**src/rtl/fan_pkg.sv**
```systemverilog
// Shared definitions for the fan speed link: level type, bus patterns,
// temperature band lower bounds and the receive-side FSM states.
package fan_pkg;

   typedef logic [1:0] fan_lvl_t;

   localparam logic [7:0] FAN_PAT_L0 = 8'b0000_0000;
   localparam logic [7:0] FAN_PAT_L1 = 8'b0000_1111;
   localparam logic [7:0] FAN_PAT_L2 = 8'b0011_0011;
   localparam logic [7:0] FAN_PAT_L3 = 8'b1100_0011;

   localparam logic [3:0] FAN_BAND_L0 = 4'd0;
   localparam logic [3:0] FAN_BAND_L1 = 4'd3;
   localparam logic [3:0] FAN_BAND_L2 = 4'd8;
   localparam logic [3:0] FAN_BAND_L3 = 4'd12;

   typedef enum logic [1:0] {
      ST_IDLE        = 2'd0,
      ST_SETTLE      = 2'd1,
      ST_LOCKED      = 2'd2,
      ST_LOCK_SETTLE = 2'd3
   } fan_state_t;

endpackage

```
**src/rtl/fan_pat_decode.sv**
```systemverilog
// Combinational lookup of a fan speed pattern into level, band lower bound
// and a legality flag; unknown patterns decode to level 0 with legal low.
module fan_pat_decode
   import fan_pkg::*;
(
   input  logic [7:0] vel_in,
   output logic [1:0] lvl,
   output logic [3:0] band,
   output logic       legal
);

   // pattern table lookup
   always_comb begin
      lvl   = 2'd0;
      band  = FAN_BAND_L0;
      legal = 1'b0;
      case (vel_in)
         FAN_PAT_L0: begin lvl = 2'd0; band = FAN_BAND_L0; legal = 1'b1; end
         FAN_PAT_L1: begin lvl = 2'd1; band = FAN_BAND_L1; legal = 1'b1; end
         FAN_PAT_L2: begin lvl = 2'd2; band = FAN_BAND_L2; legal = 1'b1; end
         FAN_PAT_L3: begin lvl = 2'd3; band = FAN_BAND_L3; legal = 1'b1; end
         default:    begin lvl = 2'd0; band = FAN_BAND_L0; legal = 1'b0; end
      endcase
   end

endmodule

```
**src/rtl/fan_speed_decoder.sv**
```systemverilog
// Debouncing fan speed pattern decoder with change/peak statistics.
// Define FAN_DWELL_EN to build the dwell-time counter; otherwise dwell_cnt is 0.
module fan_speed_decoder
   import fan_pkg::*;
#(
   parameter int STABLE_CYCLES = 3,
   parameter int CNT_W         = 8
)(
   input  logic             clk,
   input  logic             rst,
   input  logic [7:0]       vel_in,
   input  logic             vel_valid,
   output logic [1:0]       level,
   output logic [3:0]       band_min,
   output logic             level_valid,
   output logic             code_err,
   output logic [CNT_W-1:0] change_cnt,
   output logic [1:0]       max_level,
   output logic [15:0]      dwell_cnt
);

   localparam logic [3:0] STABLE_C = 4'(STABLE_CYCLES);

   fan_state_t       r_state;
   fan_state_t       w_state_nxt;
   fan_lvl_t         r_cand;
   fan_lvl_t         w_cand_nxt;
   logic [3:0]       r_cnt;
   logic [3:0]       w_cnt_nxt;
   logic [3:0]       w_run;
   logic             w_accept;
   logic             w_locked;
   fan_lvl_t         w_lvl;
   logic [3:0]       w_band;
   logic             w_legal;
   fan_lvl_t         r_level;
   logic [3:0]       r_band;
   logic             r_level_valid;
   logic             r_code_err;
   logic [CNT_W-1:0] r_change_cnt;
   fan_lvl_t         r_max_level;

   fan_pat_decode u_dec (
      .vel_in (vel_in),
      .lvl    (w_lvl),
      .band   (w_band),
      .legal  (w_legal)
   );

   assign w_locked = (r_state == ST_LOCKED) || (r_state == ST_LOCK_SETTLE);

   // candidate qualification and next-state selection
   always_comb begin
      w_state_nxt = r_state;
      w_cand_nxt  = r_cand;
      w_cnt_nxt   = r_cnt;
      w_run       = 4'd0;
      w_accept    = 1'b0;
      if (vel_valid) begin
         if (!w_legal) begin
            w_cand_nxt  = 2'd0;
            w_cnt_nxt   = 4'd0;
            w_state_nxt = w_locked ? ST_LOCKED : ST_IDLE;
         end else if (w_locked && (w_lvl == r_level)) begin
            w_cand_nxt  = 2'd0;
            w_cnt_nxt   = 4'd0;
            w_state_nxt = ST_LOCKED;
         end else begin
            // a count of zero means no candidate is pending
            if ((r_cnt != 4'd0) && (w_lvl == r_cand)) begin
               w_run = r_cnt + 4'd1;
            end else begin
               w_run = 4'd1;
            end
            if (w_run == STABLE_C) begin
               w_accept    = 1'b1;
               w_cand_nxt  = 2'd0;
               w_cnt_nxt   = 4'd0;
               w_state_nxt = ST_LOCKED;
            end else begin
               w_cand_nxt  = w_lvl;
               w_cnt_nxt   = w_run;
               w_state_nxt = w_locked ? ST_LOCK_SETTLE : ST_SETTLE;
            end
         end
      end else begin
         w_state_nxt = r_state;
      end
   end

   // state, candidate and accepted-level registers
   always_ff @(posedge clk) begin
      if (rst) begin
         r_state       <= ST_IDLE;
         r_cand        <= 2'd0;
         r_cnt         <= 4'd0;
         r_level       <= 2'd0;
         r_band        <= 4'd0;
         r_level_valid <= 1'b0;
         r_code_err    <= 1'b0;
         r_change_cnt  <= '0;
         r_max_level   <= 2'd0;
      end else begin
         r_state    <= w_state_nxt;
         r_cand     <= w_cand_nxt;
         r_cnt      <= w_cnt_nxt;
         r_code_err <= vel_valid & ~w_legal;
         if (w_accept) begin
            r_level       <= w_lvl;
            r_band        <= w_band;
            r_level_valid <= 1'b1;
            if (w_lvl > r_max_level) begin
               r_max_level <= w_lvl;
            end
            if (r_level_valid && (w_lvl != r_level) && (r_change_cnt != {CNT_W{1'b1}})) begin
               r_change_cnt <= r_change_cnt + {{(CNT_W-1){1'b0}}, 1'b1};
            end
         end
      end
   end

`ifdef FAN_DWELL_EN
   logic [15:0] r_dwell;

   // cycles since last acceptance, saturating
   always_ff @(posedge clk) begin
      if (rst) begin
         r_dwell <= 16'd0;
      end else if (w_accept || !r_level_valid) begin
         r_dwell <= 16'd0;
      end else if (r_dwell != 16'hFFFF) begin
         r_dwell <= r_dwell + 16'd1;
      end
   end

   assign dwell_cnt = r_dwell;
`else
   assign dwell_cnt = 16'd0;
`endif

   assign level       = r_level;
   assign band_min    = r_band;
   assign level_valid = r_level_valid;
   assign code_err    = r_code_err;
   assign change_cnt  = r_change_cnt;
   assign max_level   = r_max_level;

endmodule

```
**config.mk**
```make
export PLATFORM = asap7
export DESIGN_NAME = fan_speed_decoder
export DESIGN_NICKNAME = d
export VERILOG_FILES = /design/src/rtl/fan_pkg.sv /design/src/rtl/fan_pat_decode.sv /design/src/rtl/fan_speed_decoder.sv
export SDC_FILE = /design/constraint.sdc
export NUM_CORES = 1
export LEC_CHECK = 0
export ABC_AREA = 1
export BUFFER_PORTS_ARGS = -buffer_cell BUFx4_ASAP7_75t_R
export CORE_ASPECT_RATIO = 1.4
export CORE_MARGIN = 1.5
export CORE_UTILIZATION = 50
export CORNER = TC
export CTS_BUF_LIST = BUFx4_ASAP7_75t_R BUFx8_ASAP7_75t_R
export CTS_CLUSTER_DIAMETER = 25
export CTS_CLUSTER_SIZE = 30
export DETAILED_ROUTE_END_ITERATION = 16
export PLACE_DENSITY = 0.89
export SETUP_SLACK_MARGIN = 15.0
export SLEW_MARGIN = 0
export SYNTH_ARGS = -nofsm -noshare
export SYNTH_HDL_FRONTEND = slang
export SYNTH_SLANG_ARGS = --single-unit
```
**constraint.sdc**
```tcl
# times in ps, capacitances in fF
create_clock -name clk -period 320 [get_ports clk]
set_input_delay 64 -clock clk [delete_from_list [all_inputs] [get_ports clk]]
set_output_delay 64 -clock clk [all_outputs]
set_load 10 [all_outputs]
```
**asap7_excerpts/config.mk**
```make
# Excerpt of asap7/config.mk
# The design's config.mk overrides what is set with ?=.
export DONT_USE_CELLS          = *x1p*_ASAP7* *xp*_ASAP7*
export DONT_USE_CELLS          += SDF* ICG*
export PLACE_DENSITY ?= 0.60
export MIN_ROUTING_LAYER       ?= M2
export MIN_CLK_ROUTING_LAYER   ?= M4
export MAX_ROUTING_LAYER       ?= M7
```
**asap7_excerpts/tech.lef**
```lef
# Excerpt of asap7/lef/asap7_tech_1x_201209.lef
LAYER M1
  TYPE ROUTING ;
  DIRECTION VERTICAL ;
  PITCH 0.036 ;
  WIDTH 0.018 ;
END M1
LAYER M2
  TYPE ROUTING ;
  DIRECTION HORIZONTAL ;
  WIDTH 0.018 ;
  PITCH 0.045 0.036 ;
END M2
LAYER M3
  TYPE ROUTING ;
  DIRECTION VERTICAL ;
  PITCH 0.036 ;
  WIDTH 0.018 ;
END M3
LAYER M4
  TYPE ROUTING ;
  DIRECTION HORIZONTAL ;
  PITCH 0.048 ;
  WIDTH 0.024 ;
END M4
LAYER M5
  TYPE ROUTING ;
  DIRECTION VERTICAL ;
  PITCH 0.048 ;
  WIDTH 0.024 ;
END M5
LAYER M6
  TYPE ROUTING ;
  DIRECTION HORIZONTAL ;
  PITCH 0.064 ;
  WIDTH 0.032 ;
END M6
LAYER M7
  TYPE ROUTING ;
  DIRECTION VERTICAL ;
  PITCH 0.064 ;
  WIDTH 0.032 ;
  TYPE ROUTING ;
  DIRECTION VERTICAL ;
END M7
# Excerpt of asap7/lef/asap7sc7p5t_28_R_1x_220121a.lef
SITE asap7sc7p5t
  CLASS CORE ;
  SIZE 0.054 BY 0.270 ;
END asap7sc7p5t
```
**asap7_excerpts/setRC.tcl**
```tcl
# Excerpt of asap7/setRC.tcl
# Resistance in kohm and capacitance in fF, per um of wire. Final timing uses extracted values instead.
set_layer_rc -layer M2 -resistance 4.62311E-02 -capacitance 1.84542E-01
set_layer_rc -layer M3 -resistance 3.63251E-02 -capacitance 1.53955E-01
set_layer_rc -layer M4 -resistance 2.03083E-02 -capacitance 1.89434E-01
set_layer_rc -layer M5 -resistance 1.93005E-02 -capacitance 1.71593E-01
set_layer_rc -layer M6 -resistance 1.18619E-02 -capacitance 1.76146E-01
set_layer_rc -layer M7 -resistance 1.25311E-02 -capacitance 1.47030E-01
set_wire_rc -signal -resistance 3.23151E-02 -capacitance 1.73323E-01
set_wire_rc -clock -resistance 5.13971E-02 -capacitance 1.44549E-01
```
**asap7_excerpts/cells.lib**
```liberty
/* Excerpt of the cell library that the flow read, with its values unchanged. It holds, for a
   selection of cell families, the type with the most total area after synthesis (run 1). It also
   covers part of the worst setup path after synthesis (run 1). Delay tables are given for some arcs
   of that path. All files have the units and conditions of the first. Everything else is left out.
   */
/* asap7/lib/NLDM/asap7sc7p5t_AO_RVT_TT_nldm_211120.lib.gz */
library (asap7sc7p5t_AO_RVT_TT_nldm_211120) {
  delay_model : table_lookup;
  capacitive_load_unit (1,ff);
  leakage_power_unit : "1pW";
  time_unit : "1ps";
  voltage_unit : "1V";
  input_threshold_pct_fall : 50;
  input_threshold_pct_rise : 50;
  nom_temperature : 25;
  nom_voltage : 0.7;
  output_threshold_pct_fall : 50;
  output_threshold_pct_rise : 50;
  slew_lower_threshold_pct_fall : 10;
  slew_lower_threshold_pct_rise : 10;
  slew_upper_threshold_pct_fall : 90;
  slew_upper_threshold_pct_rise : 90;
  operating_conditions (PVT_0P7V_25C) {
    process : 1;
    temperature : 25;
    voltage : 0.7;
  }
  lu_table_template (delay_template_7x7_x1) {
    variable_1 : input_net_transition;
    variable_2 : total_output_net_capacitance;
  }
  cell (AOI21x1_ASAP7_75t_R) {
    area : 0.11664;
    leakage_power () {
      value : 126.959;
    }
    pin (Y) {
      direction : output;
      function : "(!A1 * !B) + (!A2 * !B)";
      timing () {
        related_pin : "A1";
        timing_sense : negative_unate;
        timing_type : combinational;
        cell_fall (delay_template_7x7_x1) {
          index_1 ("5, 10, 20, 40, 80, 160, 320");
          index_2 ("0.36, 0.72, 1.44, 2.88, 5.76, 11.52, 23.04");
          values ( \
            "6.9247, 8.00895, 10.1289, 14.2799, 22.5099, 38.838, 71.5147", \
            "8.50124, 9.59464, 11.6793, 15.8575, 24.0835, 40.409, 73.1227", \
            "10.8871, 12.3065, 14.8763, 19.2206, 27.3657, 43.7184, 76.4218", \
            "13.9507, 15.9235, 19.3821, 25.0564, 34.2292, 50.5157, 82.9706", \
            "17.9599, 20.5863, 25.2465, 32.6864, 45.0458, 64.0724, 96.4819", \
            "23.1879, 26.6457, 32.806, 42.8356, 59.5936, 84.6131, 123.871", \
            "29.6373, 34.2868, 42.3219, 55.9951, 78.002, 112.476, 164.129" \
          );
        }
      }
    }
    pin (A1) {
      direction : input;
      capacitance : 1.11252;
    }
    pin (A2) {
      direction : input;
      capacitance : 0.963289;
    }
    pin (B) {
      direction : input;
      capacitance : 1.13437;
    }
  }
}
/* asap7/lib/NLDM/asap7sc7p5t_INVBUF_RVT_TT_nldm_220122.lib.gz */
library (asap7sc7p5t_INVBUF_RVT_TT_nldm_211120) {
  lu_table_template (delay_template_7x7_x1) {
    variable_1 : input_net_transition;
    variable_2 : total_output_net_capacitance;
  }
  cell (BUFx2_ASAP7_75t_R) {
    area : 0.0729;
    leakage_power () {
      value : 136.426;
    }
    pin (Y) {
      direction : output;
      function : "A";
    }
    pin (A) {
      direction : input;
      capacitance : 0.534279;
    }
  }
  cell (INVx5_ASAP7_75t_R) {
    area : 0.10206;
    pin (Y) {
      direction : output;
      function : "!A";
      timing () {
        related_pin : "A";
        timing_sense : negative_unate;
        timing_type : combinational;
        cell_fall (delay_template_7x7_x1) {
          index_1 ("5, 10, 20, 40, 80, 160, 320");
          index_2 ("2.88, 5.76, 11.52, 23.04, 46.08, 92.16, 184.32");
          values ( \
            "5.39867, 7.35245, 11.1407, 18.7391, 33.7975, 63.9166, 124.243", \
            "6.9175, 9.04748, 12.8291, 20.3205, 35.5168, 65.5972, 125.824", \
            "8.99907, 11.9048, 16.3926, 24.0205, 38.9911, 69.0751, 129.361", \
            "11.7272, 15.7942, 21.9666, 31.1393, 46.2684, 76.5042, 136.898", \
            "15.1485, 20.7386, 29.2722, 41.9583, 60.3366, 90.7784, 150.925", \
            "19.4751, 27.2404, 38.8749, 56.4584, 81.9166, 119.241, 180.032", \
            "24.3913, 35.0684, 51.1688, 75.0893, 110.139, 161.462, 236.435" \
          );
        }
      }
    }
    pin (A) {
      direction : input;
      capacitance : 2.90749;
    }
  }
}
/* asap7/lib/NLDM/asap7sc7p5t_SEQ_RVT_TT_nldm_220123.lib */
library (asap7sc7p5t_SEQ_RVT_TT_nldm_220123) {
  cell (DFFHQNx1_ASAP7_75t_R) {
    area : 0.2916;
    leakage_power () {
      value : 229.737;
    }
    pin (QN) {
      direction : output;
      function : "IQN";
    }
    pin (CLK) {
      direction : input;
      capacitance : 0.474736;
    }
    pin (D) {
      direction : input;
      capacitance : 0.558822;
    }
    ff (IQN,IQNN) {
      clocked_on : "CLK";
      next_state : "!D";
    }
  }
}
/* asap7/lib/NLDM/asap7sc7p5t_SIMPLE_RVT_TT_nldm_211120.lib.gz */
library (asap7sc7p5t_SIMPLE_RVT_TT_nldm_211120) {
  lu_table_template (delay_template_7x7_x1) {
    variable_1 : input_net_transition;
    variable_2 : total_output_net_capacitance;
  }
  cell (NAND2x1_ASAP7_75t_R) {
    area : 0.08748;
    pin (Y) {
      direction : output;
      function : "(!A) + (!B)";
      timing () {
        related_pin : "B";
        timing_sense : negative_unate;
        timing_type : combinational;
        cell_rise (delay_template_7x7_x1) {
          index_1 ("5, 10, 20, 40, 80, 160, 320");
          index_2 ("0.72, 1.44, 2.88, 5.76, 11.52, 23.04, 46.08");
          values ( \
            "8.419, 11.4826, 17.3441, 28.825, 51.5979, 97.0323, 187.847", \
            "10.162, 13.1686, 19.0423, 30.5922, 53.3917, 98.8044, 189.635", \
            "13.3084, 16.7799, 22.6515, 34.1504, 57.0868, 102.469, 193.251", \
            "17.7759, 22.5123, 29.8862, 41.8162, 64.6018, 110.272, 200.694", \
            "24.1527, 30.6965, 40.686, 55.8825, 79.3889, 124.63, 215.237", \
            "33.4962, 42.2914, 56.0224, 77.1194, 108.249, 155.287, 246.146", \
            "47.5216, 58.9688, 78.0247, 106.629, 149.89, 212.137, 307.112" \
          );
        }
      }
    }
    pin (A) {
      direction : input;
      capacitance : 0.990183;
    }
    pin (B) {
      direction : input;
      capacitance : 0.990331;
    }
  }
  cell (XOR2x2_ASAP7_75t_R) {
    area : 0.16038;
    leakage_power () {
      value : 239.295;
    }
    pin (Y) {
      direction : output;
      function : "(A * !B) + (!A * B)";
    }
    pin (A) {
      direction : input;
      capacitance : 0.920837;
    }
    pin (B) {
      direction : input;
      capacitance : 0.972031;
    }
  }
}
```
# The excerpt's cells in the synthesized netlist (run 1)
[synth_cells_by_type] cell="DFFHQNx1" n=23 total_area_um2=6.707
[synth_cells_by_type] cell="AOI21x1" n=16 total_area_um2=1.866
[synth_cells_by_type] cell="BUFx2" n=20 total_area_um2=1.458
[synth_cells_by_type] cell="XOR2x2" n=9 total_area_um2=1.443
[synth_cells_by_type] cell="NAND2x1" n=9 total_area_um2=0.787
[synth_cells_by_type] cell="INVx5" n=1 total_area_um2=0.102
[synth_cells_by_type] cell="types not in the excerpt (22)" n=119 total_area_um2=11.781
[synth_cells_by_type] cell="total" n=197 total_area_um2=24.144

# Cell delays on the worst setup path before layout (run 1)
# No wires, ideal clock.
[synth_path_start] kind="register -> register" launch_clk_at_ps=0.0
[synth_arcs] cell="DFFHQNx1" arc="CLK -> QN" edge_in_out="rise -> rise" input_transition_ps=0.0 fanout=1 load_cap_fF=1.19 cell_delay_ps=48.4 t_out_ps=48.4
[synth_arcs] cell="INVx2" arc="A -> Y" edge_in_out="rise -> fall" input_transition_ps=22.4 fanout=4 load_cap_fF=13.17 cell_delay_ps=31.0 t_out_ps=79.4
[synth_arcs] cell="NAND2x1" arc="A -> Y" edge_in_out="fall -> rise" input_transition_ps=46.6 fanout=2 load_cap_fF=1.86 cell_delay_ps=29.0 t_out_ps=108.3
[synth_arcs] cell="NOR2x1" arc="B -> Y" edge_in_out="rise -> fall" input_transition_ps=31.3 fanout=2 load_cap_fF=2.51 cell_delay_ps=21.9 t_out_ps=130.2
[synth_arcs] cell="NAND2x2" arc="B -> Y" edge_in_out="fall -> rise" input_transition_ps=27.2 fanout=2 load_cap_fF=2.88 cell_delay_ps=19.0 t_out_ps=149.2
[synth_arcs] cell="NOR2x1" arc="B -> Y" edge_in_out="rise -> fall" input_transition_ps=37.7 fanout=3 load_cap_fF=1.92 cell_delay_ps=21.2 t_out_ps=170.4
[synth_arcs] cell="AND2x2" arc="B -> Y" edge_in_out="fall -> fall" input_transition_ps=22.3 fanout=2 load_cap_fF=2.20 cell_delay_ps=26.7 t_out_ps=197.1
[synth_arcs] cell="NAND2x1" arc="B -> Y" edge_in_out="fall -> rise" input_transition_ps=13.4 fanout=1 load_cap_fF=0.59 cell_delay_ps=10.7 t_out_ps=207.8
[synth_arcs] cell="AND3x1" arc="A -> Y" edge_in_out="rise -> rise" input_transition_ps=27.0 fanout=1 load_cap_fF=1.20 cell_delay_ps=30.3 t_out_ps=238.1
[synth_arcs] cell="BUFx6f" arc="A -> Y" edge_in_out="rise -> rise" input_transition_ps=18.3 fanout=9 load_cap_fF=11.42 cell_delay_ps=25.7 t_out_ps=263.8
[synth_arcs] cell="INVx5" arc="A -> Y" edge_in_out="rise -> fall" input_transition_ps=21.0 fanout=6 load_cap_fF=7.53 cell_delay_ps=13.5 t_out_ps=277.3
[synth_arcs] cell="NOR2x2" arc="B -> Y" edge_in_out="fall -> rise" input_transition_ps=15.2 fanout=2 load_cap_fF=1.67 cell_delay_ps=11.7 t_out_ps=289.1
[synth_arcs] cell="AOI21x1" arc="A1 -> Y" edge_in_out="rise -> fall" input_transition_ps=14.6 fanout=1 load_cap_fF=1.00 cell_delay_ps=11.7 t_out_ps=300.8
[synth_arcs] cell="NOR2x1" arc="A -> Y" edge_in_out="fall -> rise" input_transition_ps=27.5 fanout=1 load_cap_fF=0.56 cell_delay_ps=13.9 t_out_ps=314.7
[synth_path_end] arrival_time_ps=314.7 t_required_ps=299.6 slack_ps=-15.1

==> metrics.md, run 1 <==
| Metric | Value |
|---|---|
| Run status | `finished, final reports clean` |
| Synthesized instance count | `197` |
| Clock root buffer | `BUFx4` |
| Number of buffers added on ports | `28` |
| Fin nets | `258` |
| Last weighted congestion value of the routability-driven placer | `0.481` |
| Max Slew Vio Count | `0` |
| Commonest cells after routing, fill and taps aside | `32 x BUFx4, 25 x INVx1, 23 x DFFHQNx1, 22 x BUFx3` |
| Yosys warns | `1` |
| Post-synthesis instance area | `24.1 um2` |
| Area added between synthesis and finish | `27.2%` |
| Uppermost signal routing layer after detailed routing | `M5` |
| Boundary pin count | `45` |
| DRT iter0 DRCs | `16` |
| Start point of the worst hold path | `vel_valid` |
| TritonCTS clock tree | `done` |
| Async SR Flop Fraction | `0%` |
| Distinct cells, synth | `28` |
| Detailed-route DRC error count | `0` |
| Net load switching power | `0.0474 mW` |
| Largest stage delay on the critical path | `37 ps` |
| Share of the yosys chip area belonging to registers | `27.8%` |
| Die outline width | `8.87 um` |
| CTS Hold Bufs | `0` |
| CTS H-tree depth | `1` |
| M2 Wirelength | `144 um` |
| FF-to-FF path depth | `11` |
| Flop-to-flop setup slack | `30 ps` |
| CP bufs+invs | `2` |
| Rel. slew slack | `78.5%` |
| Required time at the worst-slack endpoint | `360 ps` |
| Achievable Freq | `3440 MHz` |
| Initial core utilization | `51.1%` |
| TritonCTS Buffers | `3` |
| Critical path peak fanout | `7` |
| Total M3 wirelength after detailed routing | `233 um` |
| Power per standard cell area | `5250 nW/um2` |
| Master of the slowest instance on the critical path | `NOR3x1` |
| Layout cell share with drive strength beyond 1 | `43.1%` |
| Pin count of the biggest net entering global routing | `16` |
| Final sum of negative setup slack | `0 ps` |
| Total routing usage reported by global routing | `5.56%` |
| N_diodes | `0` |
| Final hold violations | `0` |
| Remaining global-route overflow | `0` |
| Critical path depth | `12` |
| Capture instance of the worst register-to-register path | `change_cnt[6]` |
| Startpoint of the worst setup timing path | `vel_in[2]` |
| Final Total Pwr | `0.161 mW` |
| Part of the power in registers | `52.5%` |
| Startpoint-to-endpoint class of the critical path | `primary input to flip-flop` |
| Clock slew seen by the registers of the worst setup and hold paths | `25 ps` |
| Die extent in y | `11.2 um` |
| Number of global-route vias before repair | `1723` |
| Max Cap Violations | `0` |
| Global-route wire length before repair | `724 um` |
| Detailed-route via count | `1659` |
| Cells traversed along the worst timing path | `BUFx4 > AND2x4 > NAND2x2 > NOR2x2 > NOR2x2 > XOR2x2 > NAND2x2 > OAI21x1 > NOR3x1 > BUFx6f > NAND3x1 > AOI21x1` |
| Commonest non-fill, non-tap cell in the layout | `BUFx4` |
| Full die area | `99.6 um2` |
| Sink count of the clock tree | `23` |
| WL/cell | `1.40 um` |
| Crit. End Element | `flip-flop` |
| Post-DP HPWL | `372 um` |
| Area of the core | `47.2 um2` |
| Layout fillers | `246` |
| Clock network fraction of design power | `30.1%` |
| Family with the most delay on the worst path | `simple AND/OR/NAND/NOR gates` |
| Power share of the combinational group | `17.4%` |
| Clock network latency to the later pin of the worst-skew pair | `54 ps` |
| Initial DRT Pass Iterations | `2` |
| VDD IR-drop max | `3910 uV` |
| Clock buffer depth | `2` |
| Type of element launching the critical path | `primary input` |
| Number of register bits inferred by synthesis | `23` |
| Detailed-route wire length | `429 um` |
| Instance count along the most critical hold path | `2` |
| Final critical delay including setup and external delays | `291 ps` |
| Via density per instance | `5.42` |
| Synth Flop Type | `DFFHQNx1` |
| Clock skew after layout | `2.94 ps` |
| Pint | `0.114 mW` |
| Critical register-to-register path startpoint | `change_cnt[0]` |
| Antenna viol nets, final | `0` |
| Worst setup endpoint | `change_cnt[6]` |
| Transition time at the pin with the least slew margin | `68.8 ps` |
| Share of the core filled with cells | `65.0%` |
| Class of the tightest hold or removal check | `primary input to flip-flop` |
| Amount of wire on M4 after detailed routing | `23 um` |
| Total of endpoints with negative setup slack in the final report | `0` |
| CP arrival | `331 ps` |
| Switching part of the total power | `29.4%` |
| Number of core rows | `30` |
| Hold WS | `35.1 ps` |
| Setup repair after global routing missed its margin | `no` |
| Leakage | `32.4 nW` |
| Synthesized area divided by synthesized cell count | `0.123 um2` |
| Share of the clock period used by the worst path after layout | `90.8%` |
[final cells by class]
type | instances | area (um2) | area share (%)
clock buffers | 4 | 0.408 | 1.33
inverters | 32 | 1.56 | 5.08
multi-input cells | 118 | 14.4 | 46.8
flip-flops and latches | 23 | 6.71 | 21.8
well taps | 60 | 1.75 | 5.70
tie cells | 16 | 0.700 | 2.28
repair buffers | 53 | 5.22 | 17.0
[per-stage QoR]
| stage | std cells | setup WS, ps | area (um2) |
|---|---|---|---|
| floorplan | 212 | -9.10 | 25.1 |
| global placement | 299 | -25.5 | 29.9 |
| detailed placement | 299 | -28.0 | 29.9 |
| CTS | 303 | 18.2 | 30.4 |
| global route | 306 | 14.4 | 30.7 |
| finish | 306 | 29.4 | 30.7 |
[state kept, by name (all words and copies together) (netlist names)]
name and cells:
band_min 2, change_cnt 8, level 2, r_cnt 4, max_level 2, r_state 1
r_cand 2, level_valid 1, code_err 1
[cell usage after synthesis (5+ instances only)]
master / n / area share (%)
INVx1: 26 / 4.7
DFFHQNx1: 23 / 28
BUFx2: 20 / 6.0
AOI21x1: 16 / 7.7
NOR2x1: 14 / 5.1
OAI21x1: 12 / 5.8
AND2x2: 11 / 4.0
NAND2x1: 9 / 3.3
XOR2x2: 9 / 6.0
NAND3x1: 8 / 5.3
NOR2x2: 6 / 3.6
AND3x1: 5 / 1.8
AO21x1: 5 / 1.8
INVx2: 5 / 1.2
NAND2x2: 5 / 3.0
[worst reg2reg max path, stage by stage, from the launching register on]
cell and delay (ps):
DFFHQNx1 59, NOR2x1 20, NAND2x1 22, NOR2x1 22, NAND2x2 17, NOR2x1 14, AND2x2 26, NAND2x1 13
AND3x4 33, BUFx6f 24, NAND3x1 13, AOI21x1 13
[cell families (layout without fill, tap and decap cells)]
kind of cell | after synthesis | after routing | share of synthesized area (%)
DFF | 23 | 23 | 27.8
buffers and inverters | 55 | 89 | 14.2
xor gates and xnor gates | 10 | 10 | 6.70
and+or+nand+nor | 64 | 64 | 30.1
other | 1 | 16 | 0.181
AOI/OAI and AO/OA | 43 | 43 | 20.5
adders and majority gates | 1 | 1 | 0.543
[worst min-delay path by stage]
stage	end	slack, ps
finish	code_err	35
floorplan	band_min[1]	51
global placement	band_min[1]	53
global route	code_err	35
detailed placement	band_min[2]	53
CTS	code_err	36
[per-layer routing]
layer  vias up  track usage (%)
M4          36             1.45
M6           0                0
M1         685                -
M7           -                0
M5           0             2.49
M3          79             12.9
M2         859             9.91
[what timing repair did]
item / 4_1_cts / 5_1_grt
pin swaps: 0 / 2
setup buffers: 0 / 3
resized for setup: 3 / 1
endpoints found under the setup margin: 7 / 8
[power by group through the flow]
stage	registers (mW)	clock network, mW	logic, mW
after floorplan	0.0884	0	0.0255
after global placement	0.0884	0	0.0278
after detailed placement	0.0884	0	0.0280
after CTS	0.0848	0.0483	0.0280
after global routing	0.0847	0.0507	0.0291
final	0.0847	0.0486	0.0281
Note: power is estimated with default switching activity, not from simulation.
==> run 2: changes to the inputs <==
--- a/config.mk
+++ b/config.mk
@@ -5,7 +5,6 @@
 export SDC_FILE = /design/constraint.sdc
 export NUM_CORES = 1
 export LEC_CHECK = 0
-export ABC_AREA = 1
 export BUFFER_PORTS_ARGS = -buffer_cell BUFx4_ASAP7_75t_R
 export CORE_ASPECT_RATIO = 1.4
 export CORE_MARGIN = 1.5
@@ -15,7 +14,7 @@
 export CTS_CLUSTER_DIAMETER = 25
 export CTS_CLUSTER_SIZE = 30
 export DETAILED_ROUTE_END_ITERATION = 16
-export PLACE_DENSITY = 0.89
+export PLACE_DENSITY = 0.9
 export SETUP_SLACK_MARGIN = 15.0
 export SLEW_MARGIN = 0
 export SYNTH_ARGS = -nofsm -noshare
==> constraint.sdc (replaced) <==
# times in ps, capacitances in fF
create_clock -name clk -period 320 [get_ports clk]
set_input_delay 48 -clock clk [delete_from_list [all_inputs] [get_ports clk]]
set_output_delay 48 -clock clk [all_outputs]
set_load 10 [all_outputs]
==> run 2 against run 1 <==
Compared with the run above:
- combinational power shrank 5%
- hold slack lost 17 ps
- non-clock buffer count shrank 2
- worst setup slack lost 1.6 ps
- final cell count shrank 4.2%
- total power shrank 3.1%
- highest routed layer unchanged
- final area shrank 10%
- register-to-register slack lost 2 ps
- critical endpoint is now change_cnt[4]
- critical path depth shrank 5
- die area shrank 6.5%
- critical path type is now flip-flop to flip-flop
==> metrics.md, run 2 <==
| Metric | Value |
|---|---|
| Final Total Pwr | `0.156 mW (-3.1%)` |
| Async SR Flop Fraction | `0% (unchanged)` |
| Setup WS post-layout | `27.8 ps (-1.57 ps)` |
| Layout cell share with drive strength beyond 1 | `35.9% (-7.2 points)` |
| Leakage | `28.7 nW (-11%)` |
| Net load switching power | `0.0473 mW (-0.18%)` |
| Run status | `finished, final reports clean` |
| CP bufs+invs | `0 (-2)` |
| Critical path peak fanout | `8 (+1)` |
| Synthesized area divided by synthesized cell count | `0.115 um2 (-6.0%)` |
| Last weighted congestion value of the routability-driven placer | `0.504 (+4.7%)` |
| Cell with the most instances after synthesis | `INVx1` |
| Full die area | `93.1 um2 (-6.5%)` |
| Rel. slew slack | `75.7% (-2.8 points)` |
| Max Cap Violations | `0 (unchanged)` |
| Share of the yosys chip area belonging to registers | `30.6% (+2.8 points)` |
| Detailed-route wire length | `438 um (+2.1%)` |
| Family with the most delay on the worst path | `simple AND/OR/NAND/NOR gates` |
| Final hold violations | `0 (unchanged)` |
| Pint | `0.109 mW (-4.4%)` |
| Share of the core filled with cells | `65.7% (+0.68 points)` |
| Boundary pin count | `45 (unchanged)` |
| Detailed-route DRC error count | `0 (unchanged)` |
| Class of the tightest hold or removal check | `primary input to flip-flop` |
| Sink count of the clock tree | `23 (unchanged)` |
| N_diodes | `0 (unchanged)` |
| Largest stage delay on the critical path | `57 ps (+20 ps)` |
| VDD IR-drop max | `3490 uV (-11%)` |
| Clock network latency to the later pin of the worst-skew pair | `54 ps (about the same)` |
| Transition time at the pin with the least slew margin | `77.6 ps (+8.80 ps)` |
| Global-route wire length before repair | `723 um (-0.14%)` |
| Clock root buffer | `BUFx4` |
| Most used standard cells in the synthesized netlist | `28 x INVx1, 23 x DFFHQNx1, 20 x BUFx2` |
| Synth Flop Type | `DFFHQNx1` |
| Area fraction of the dominant cell type after synthesis | `30.6% (+2.8 points)` |
| Cells traversed along the worst timing path | `OR3x1 > OR3x1 > OR2x2 > NOR2x1 > AOI221x1 > AND5x1 > AO21x2` |
| TritonCTS Buffers | `3 (unchanged)` |
| Yosys warns | `1 (unchanged)` |
| Remaining global-route overflow | `0 (unchanged)` |
| Initial DRT Pass Iterations | `2 (unchanged)` |
| Dominant cell type by area after synthesis | `DFFHQNx1` |
| Fin nets | `249 (-3.5%)` |
| Die extent in y | `10.8 um (-3.5%)` |
| Final critical delay including setup and external delays | `292 ps (+1.57 ps)` |
| Antenna viol nets, final | `0 (unchanged)` |
| DRT iter0 DRCs | `51 (+35)` |
| Total of endpoints with negative setup slack in the final report | `0 (unchanged)` |
| TritonCTS clock tree | `done` |
| Number of register bits inferred by synthesis | `23 (unchanged)` |
| Crit. End Element | `flip-flop` |
| Clock skew after layout | `3.71 ps (+0.775 ps)` |
| Via density per instance | `6.05 (+12%)` |
| Layout fillers | `223 (-9.3%)` |
| Detailed-route via count | `1772 (+6.8%)` |
| CTS Hold Bufs | `0 (unchanged)` |
| Gates resized, CTS repair | `0 (-3)` |
| Number of core rows | `28 (-6.7%)` |
| Commonest non-fill, non-tap cell in the layout | `BUFx4` |
| Clock slew seen by the registers of the worst setup and hold paths | `27 ps (about the same)` |
| Post-DP HPWL | `364 um (-2.2%)` |
| Clock network fraction of design power | `28.7% (-1.4 points)` |
| Clock buffer depth | `2 (unchanged)` |
| Die outline width | `8.59 um (-3.1%)` |
| Share of the clock period used by the worst path after layout | `91.3% (+0.49 points)` |
| Number of buffers added on ports | `28 (unchanged)` |
| Commonest cells after routing, fill and taps aside | `31 x BUFx4, 28 x INVx1, 23 x DFFHQNx1, 22 x BUFx3` |
| Number of global-route vias before repair | `1665 (-3.4%)` |
| Pin count of the biggest net entering global routing | `15 (-1)` |
| Part of the power in registers | `54.2% (+1.7 points)` |
| Startpoint-to-endpoint class of the critical path | `flip-flop to flip-flop` |
| Final sum of negative setup slack | `0 ps (unchanged)` |
| Synthesized instance count | `190 (-3.6%)` |
| Max Slew Vio Count | `0 (unchanged)` |
| CTS H-tree depth | `1 (unchanged)` |
| WL/cell | `1.49 um (+6.6%)` |
| Top area cells in the synthesized netlist | `DFFHQNx1 31%, BUFx2 6.7%, NOR2x1 6.4%` |
| Minimum setup slack after placement | `-27.2 ps (+0.813 ps)` |
| Area of the core | `42.0 um2 (-11%)` |
| Largest register FFs | `8 (unchanged)` |
| Switching part of the total power | `30.3% (+0.90 points)` |
| Area added between synthesis and finish | `26.2%` |
| Setup repair after global routing missed its margin | `no` |
| CP arrival | `343 ps (+12 ps)` |
| Power share of the combinational group | `17.1% (-0.3 points)` |
| Achievable Freq | `3420 MHz (-0.54%)` |
| Post CTS Setup Buffer Count | `0 (unchanged)` |
| Critical Path Most Common Cell | `OR3x1` |
| Master of the slowest instance on the critical path | `DFFHQNx1` |
| Required time at the worst-slack endpoint | `371 ps (+11 ps)` |
| Distinct cells, synth | `33 (+18%)` |
| Type of element launching the critical path | `flip-flop` |
| Power per standard cell area | `5660 nW/um2 (+7.7%)` |
| Post-synthesis instance area | `21.9 um2 (-9.3%)` |
| Initial core utilization | `52.1% (+0.97 points)` |
| Hold WS | `18.5 ps (-16.6 ps)` |
| Total routing usage reported by global routing | `5.68% (+0.12 points)` |
run 2: area by class of cell:
cell class              instances  area, um2  share of cell area [%]
tie cells                      16      0.700                    2.53
well taps                      56       1.63                    5.91
clock buffers                   3      0.306                    1.11
clock inverters                 1     0.0583                   0.211
flip-flops and latches         23       6.71                    24.3
multi-input cells             115       12.1                    43.7
repair buffers                 51       4.93                    17.8
inverters                      28       1.22                    4.43
run 2: final timing paths:
path | start | end | slack (ps) | cells after the start
max | change_cnt[2] | change_cnt[4] | 28 | 7
min | rst | max_level[1] | 18 | 2
max reg2reg | change_cnt[2] | change_cnt[4] | 28 | 7
min reg2reg | max_level[0] | max_level[0] | 57 | 1
run 2: routing by layer:
metal / part of all wire, % / wire length (um) / global-route usage (%) / vias to the layer above
M7: 0 / 0 / 0 / -
M3: 52 / 228 / 12.3 / 109
M2: 33 / 143 / 10.4 / 917
M4: 11 / 47 / 2.09 / 22
M1: - / - / - / 724
M5: 4.3 / 19 / 2.53 / 0
M6: 0 / 0 / 0 / 0
run 2: through the flow:
step,cell area (um2),cells
after floorplan,22.7,205
after global placement,27.3,289
after detailed placement,27.3,289
after CTS,27.6,293
after global routing,27.6,293
final,27.6,293
run 2: power groups by stage:
stage          sequential, mW  combinational [mW]  clock, mW
2_1_floorplan          0.0884              0.0227          0
3_5_place_dp           0.0884              0.0266          0
6_report               0.0847              0.0268     0.0448
3_3_place_gp           0.0884              0.0263          0
4_1_cts                0.0847              0.0266     0.0454
5_1_grt                0.0847              0.0277     0.0473
run 2: cells by family after synthesis:
family | share of synthesized area [%]
xor+xnor | 0.732
flops | 30.6
simple gates | 31.7
other cells | 0.200
compound gates | 22.2
buf+inv | 14.6
==> run 3: changes to the inputs <==
--- a/config.mk
+++ b/config.mk
@@ -5,6 +5,7 @@
 export SDC_FILE = /design/constraint.sdc
 export NUM_CORES = 1
 export LEC_CHECK = 0
+export ABC_AREA = 1
 export BUFFER_PORTS_ARGS = -buffer_cell BUFx4_ASAP7_75t_R
 export CORE_ASPECT_RATIO = 1.4
 export CORE_MARGIN = 1.5
@@ -14,8 +15,9 @@
 export CTS_CLUSTER_DIAMETER = 25
 export CTS_CLUSTER_SIZE = 30
 export DETAILED_ROUTE_END_ITERATION = 16
-export PLACE_DENSITY = 0.9
+export PLACE_DENSITY = 0.89
 export SETUP_SLACK_MARGIN = 15.0
+export SKIP_CTS_REPAIR_TIMING = 1
 export SLEW_MARGIN = 0
 export SYNTH_ARGS = -nofsm -noshare
 export SYNTH_HDL_FRONTEND = slang
==> run 3 against run 2 <==
Compared with the run above:
- non-clock buffer count stayed put
- critical path depth is 4 higher
- hold slack better by 1.3 ps
- register-to-register slack hardly changed
- sequential power hardly changed
==> metrics.md, run 3 (same netlist as run 1, synthesis figures left out) <==
| Metric | Value |
|---|---|
| Run status | `finished, final reports clean` |
| Critical path peak fanout | `5 (-3)` |
| DRT iter0 DRCs | `13 (-75%)` |
| Achievable Freq | `3420 MHz (-0.16%)` |
| Initial DRT Pass Iterations | `2 (unchanged)` |
| WL/cell | `1.32 um (-12%)` |
| Total of endpoints with negative setup slack in the final report | `0 (unchanged)` |
| Commonest cells after routing, fill and taps aside | `31 x BUFx4, 26 x INVx1, 23 x DFFHQNx1, 21 x BUFx3` |
| Die extent in y | `11.2 um (+3.6%)` |
| N_diodes | `0 (unchanged)` |
| Number of buffers added on ports | `28 (unchanged)` |
| Setup WS post-layout | `27.3 ps (-0.464 ps)` |
| FF-to-FF path depth | `11 (+4)` |
| Detailed-route DRC error count | `0 (unchanged)` |
| Clock network fraction of design power | `28.6% (about the same)` |
| Antenna viol nets, final | `0 (unchanged)` |
| Number of global-route vias before repair | `1636 (-1.7%)` |
| Clock buffer depth | `2 (unchanged)` |
| Global-route wire length before repair | `673 um (-6.9%)` |
| Type of element launching the critical path | `flip-flop` |
| CTS H-tree depth | `1 (unchanged)` |
| Area of the core | `47.2 um2 (+12%)` |
| Area added between synthesis and finish | `25.3%` |
| Amount of wire on M4 after detailed routing | `30 um (-36%)` |
| CP arrival | `333 ps (-10 ps)` |
| Total M3 wirelength after detailed routing | `219 um (-3.9%)` |
| VDD IR-drop max | `3120 uV (-10%)` |
| TritonCTS clock tree | `done` |
| Total routing usage reported by global routing | `5.20% (-0.48 points)` |
| Via density per instance | `5.21 (-14%)` |
| Final hold violations | `0 (unchanged)` |
| Capture instance of the worst register-to-register path | `change_cnt[7]` |
| Post-DP HPWL | `358 um (-1.5%)` |
| Critical register-to-register path startpoint | `change_cnt[1]` |
| Clock network latency to the later pin of the worst-skew pair | `54 ps (about the same)` |
| Worst setup endpoint | `change_cnt[7]` |
| Leakage | `31.4 nW (+9.5%)` |
| Transition time at the pin with the least slew margin | `72.4 ps (-5.25 ps)` |
| Clock slew seen by the registers of the worst setup and hold paths | `26 ps (about the same)` |
| Pin count of the biggest net entering global routing | `16 (+1)` |
| TritonCTS Buffers | `3 (unchanged)` |
| Fin nets | `256 (+2.8%)` |
| M2 Wirelength | `134 um (-6.3%)` |
| Max Cap Violations | `0 (unchanged)` |
| Detailed-route wire length | `401 um (-8.4%)` |
| Clock root buffer | `BUFx4` |
| Final critical delay including setup and external delays | `293 ps (+0.464 ps)` |
| Setup repair after global routing missed its margin | `no` |
| Hold WS | `19.8 ps (+1.34 ps)` |
| Minimum setup slack after placement | `-17.9 ps (+9.32 ps)` |
| Final Total Pwr | `0.157 mW (+0.47%)` |
| Post-route non-filler standard cell count | `304 (+3.8%)` |
| Share of the clock period used by the worst path after layout | `91.5% (+0.14 points)` |
| Class of the tightest hold or removal check | `primary input to flip-flop` |
| Last weighted congestion value of the routability-driven placer | `0.487 (-3.3%)` |
| Largest register FFs | `8 (unchanged)` |
| Required time at the worst-slack endpoint | `361 ps (-10 ps)` |
| Crit. End Element | `flip-flop` |
| Clock skew after layout | `2.84 ps (-0.869 ps)` |
| Full die area | `99.6 um2 (+7.0%)` |
| Power share of the combinational group | `17.5% (+0.4 points)` |
| Detailed-route via count | `1585 (-11%)` |
| Start point of the worst hold path | `vel_valid` |
| Net load switching power | `0.0480 mW (+1.4%)` |
| Number of core rows | `30 (+7.1%)` |
| Flop-to-flop setup slack | `27 ps (about the same)` |
| Max Slew Vio Count | `0 (unchanged)` |
| Part of the power in registers | `53.9% (-0.3 points)` |
| Post-Place Cells | `300 (+3.8%)` |
| Startpoint-to-endpoint class of the critical path | `flip-flop to flip-flop` |
| Boundary pin count | `45 (unchanged)` |
| Layout cell share with drive strength beyond 1 | `41.4% (+5.5 points)` |
| Switching part of the total power | `30.5% (+0.29 points)` |
| Startpoint of the worst setup timing path | `change_cnt[1]` |
| Sink count of the clock tree | `23 (unchanged)` |
| Initial core utilization | `51.1% (-0.97 points)` |
| Commonest non-fill, non-tap cell in the layout | `BUFx4` |
| Share of the core filled with cells | `64.0% (-1.7 points)` |
| Remaining global-route overflow | `0 (unchanged)` |
| Power per standard cell area | `5190 nW/um2 (-8.2%)` |
| Rel. slew slack | `77.4% (+1.6 points)` |
| Pint | `0.109 mW (about the same)` |
| Die outline width | `8.87 um (+3.2%)` |
## run 3: cell count changes in the layout (fill, tap and decap cells not counted), moves of 6 or more
| cell | change |
|---|---|
| AND5x1 | -6 |
| XOR2x2 | +9 |
| OAI21x1 | +10 |
| NOR2x2 | +6 |
| OR3x1 | -11 |
| NAND3x1 | +6 |
| AOI21x1 | +12 |
## run 3: layout make-up
| type | instances | area [um2] |
|---|---|---|
| timing repair buffer | 51 | 4.99 |
| multi-input combinational | 118 | 14.2 |
| tap | 60 | 1.75 |
| fill | 252 | 17.0 |
| clock inverter | 1 | 0.0583 |
| sequential | 23 | 6.71 |
| clock buffer | 3 | 0.306 |
| inverter | 32 | 1.55 |
| tie | 16 | 0.700 |
## run 3: worst max-delay path, cell delays in order, from the launching register on
cell      delay (ps)
DFFHQNx1          60
NOR2x1            22
NAND2x1           21
NOR2x1            22
NAND2x2           17
NOR2x1            14
AND2x2            26
NAND2x1           13
AND3x4            33
BUFx3             25
NAND3x1           13
AOI21x1           12
## run 3: worst min path at each step
stage	end	slack (ps)	cells past startpoint
floorplan	code_err	51	1
global placement	band_min[1]	53	1
detailed placement	band_min[2]	54	1
CTS	code_err	20	2
global route	code_err	20	2
finish	code_err	20	2
## run 3: per-layer routing
layer | vias up | track usage, % | share of wire (%)
M7 | - | 0 | 0
M6 | 0 | 0 | 0
M5 | 0 | 1.60 | 4.0
M4 | 24 | 2.07 | 7.5
M3 | 68 | 11.8 | 55
M2 | 811 | 9.54 | 33
M1 | 682 | - | -
## run 3: power groups by stage
stage | sequential (mW) | combinational [mW] | clock (mW)
after global placement | 0.0884 | 0.0273 | 0
after floorplan | 0.0884 | 0.0252 | 0
after detailed placement | 0.0884 | 0.0275 | 0
after CTS | 0.0847 | 0.0275 | 0.0454
after global routing | 0.0847 | 0.0285 | 0.0474
final | 0.0847 | 0.0275 | 0.0449
## run 3: through the flow
| step | instance area [um2] | setup TNS, ps |
|---|---|---|
| global placement | 29.8 | -189 |
| floorplan | 24.9 | -16.6 |
| finish | 30.3 | 0 |
| global route | 30.3 | 0 |
| detailed placement | 29.8 | -251 |
| CTS | 30.1 | 0 |
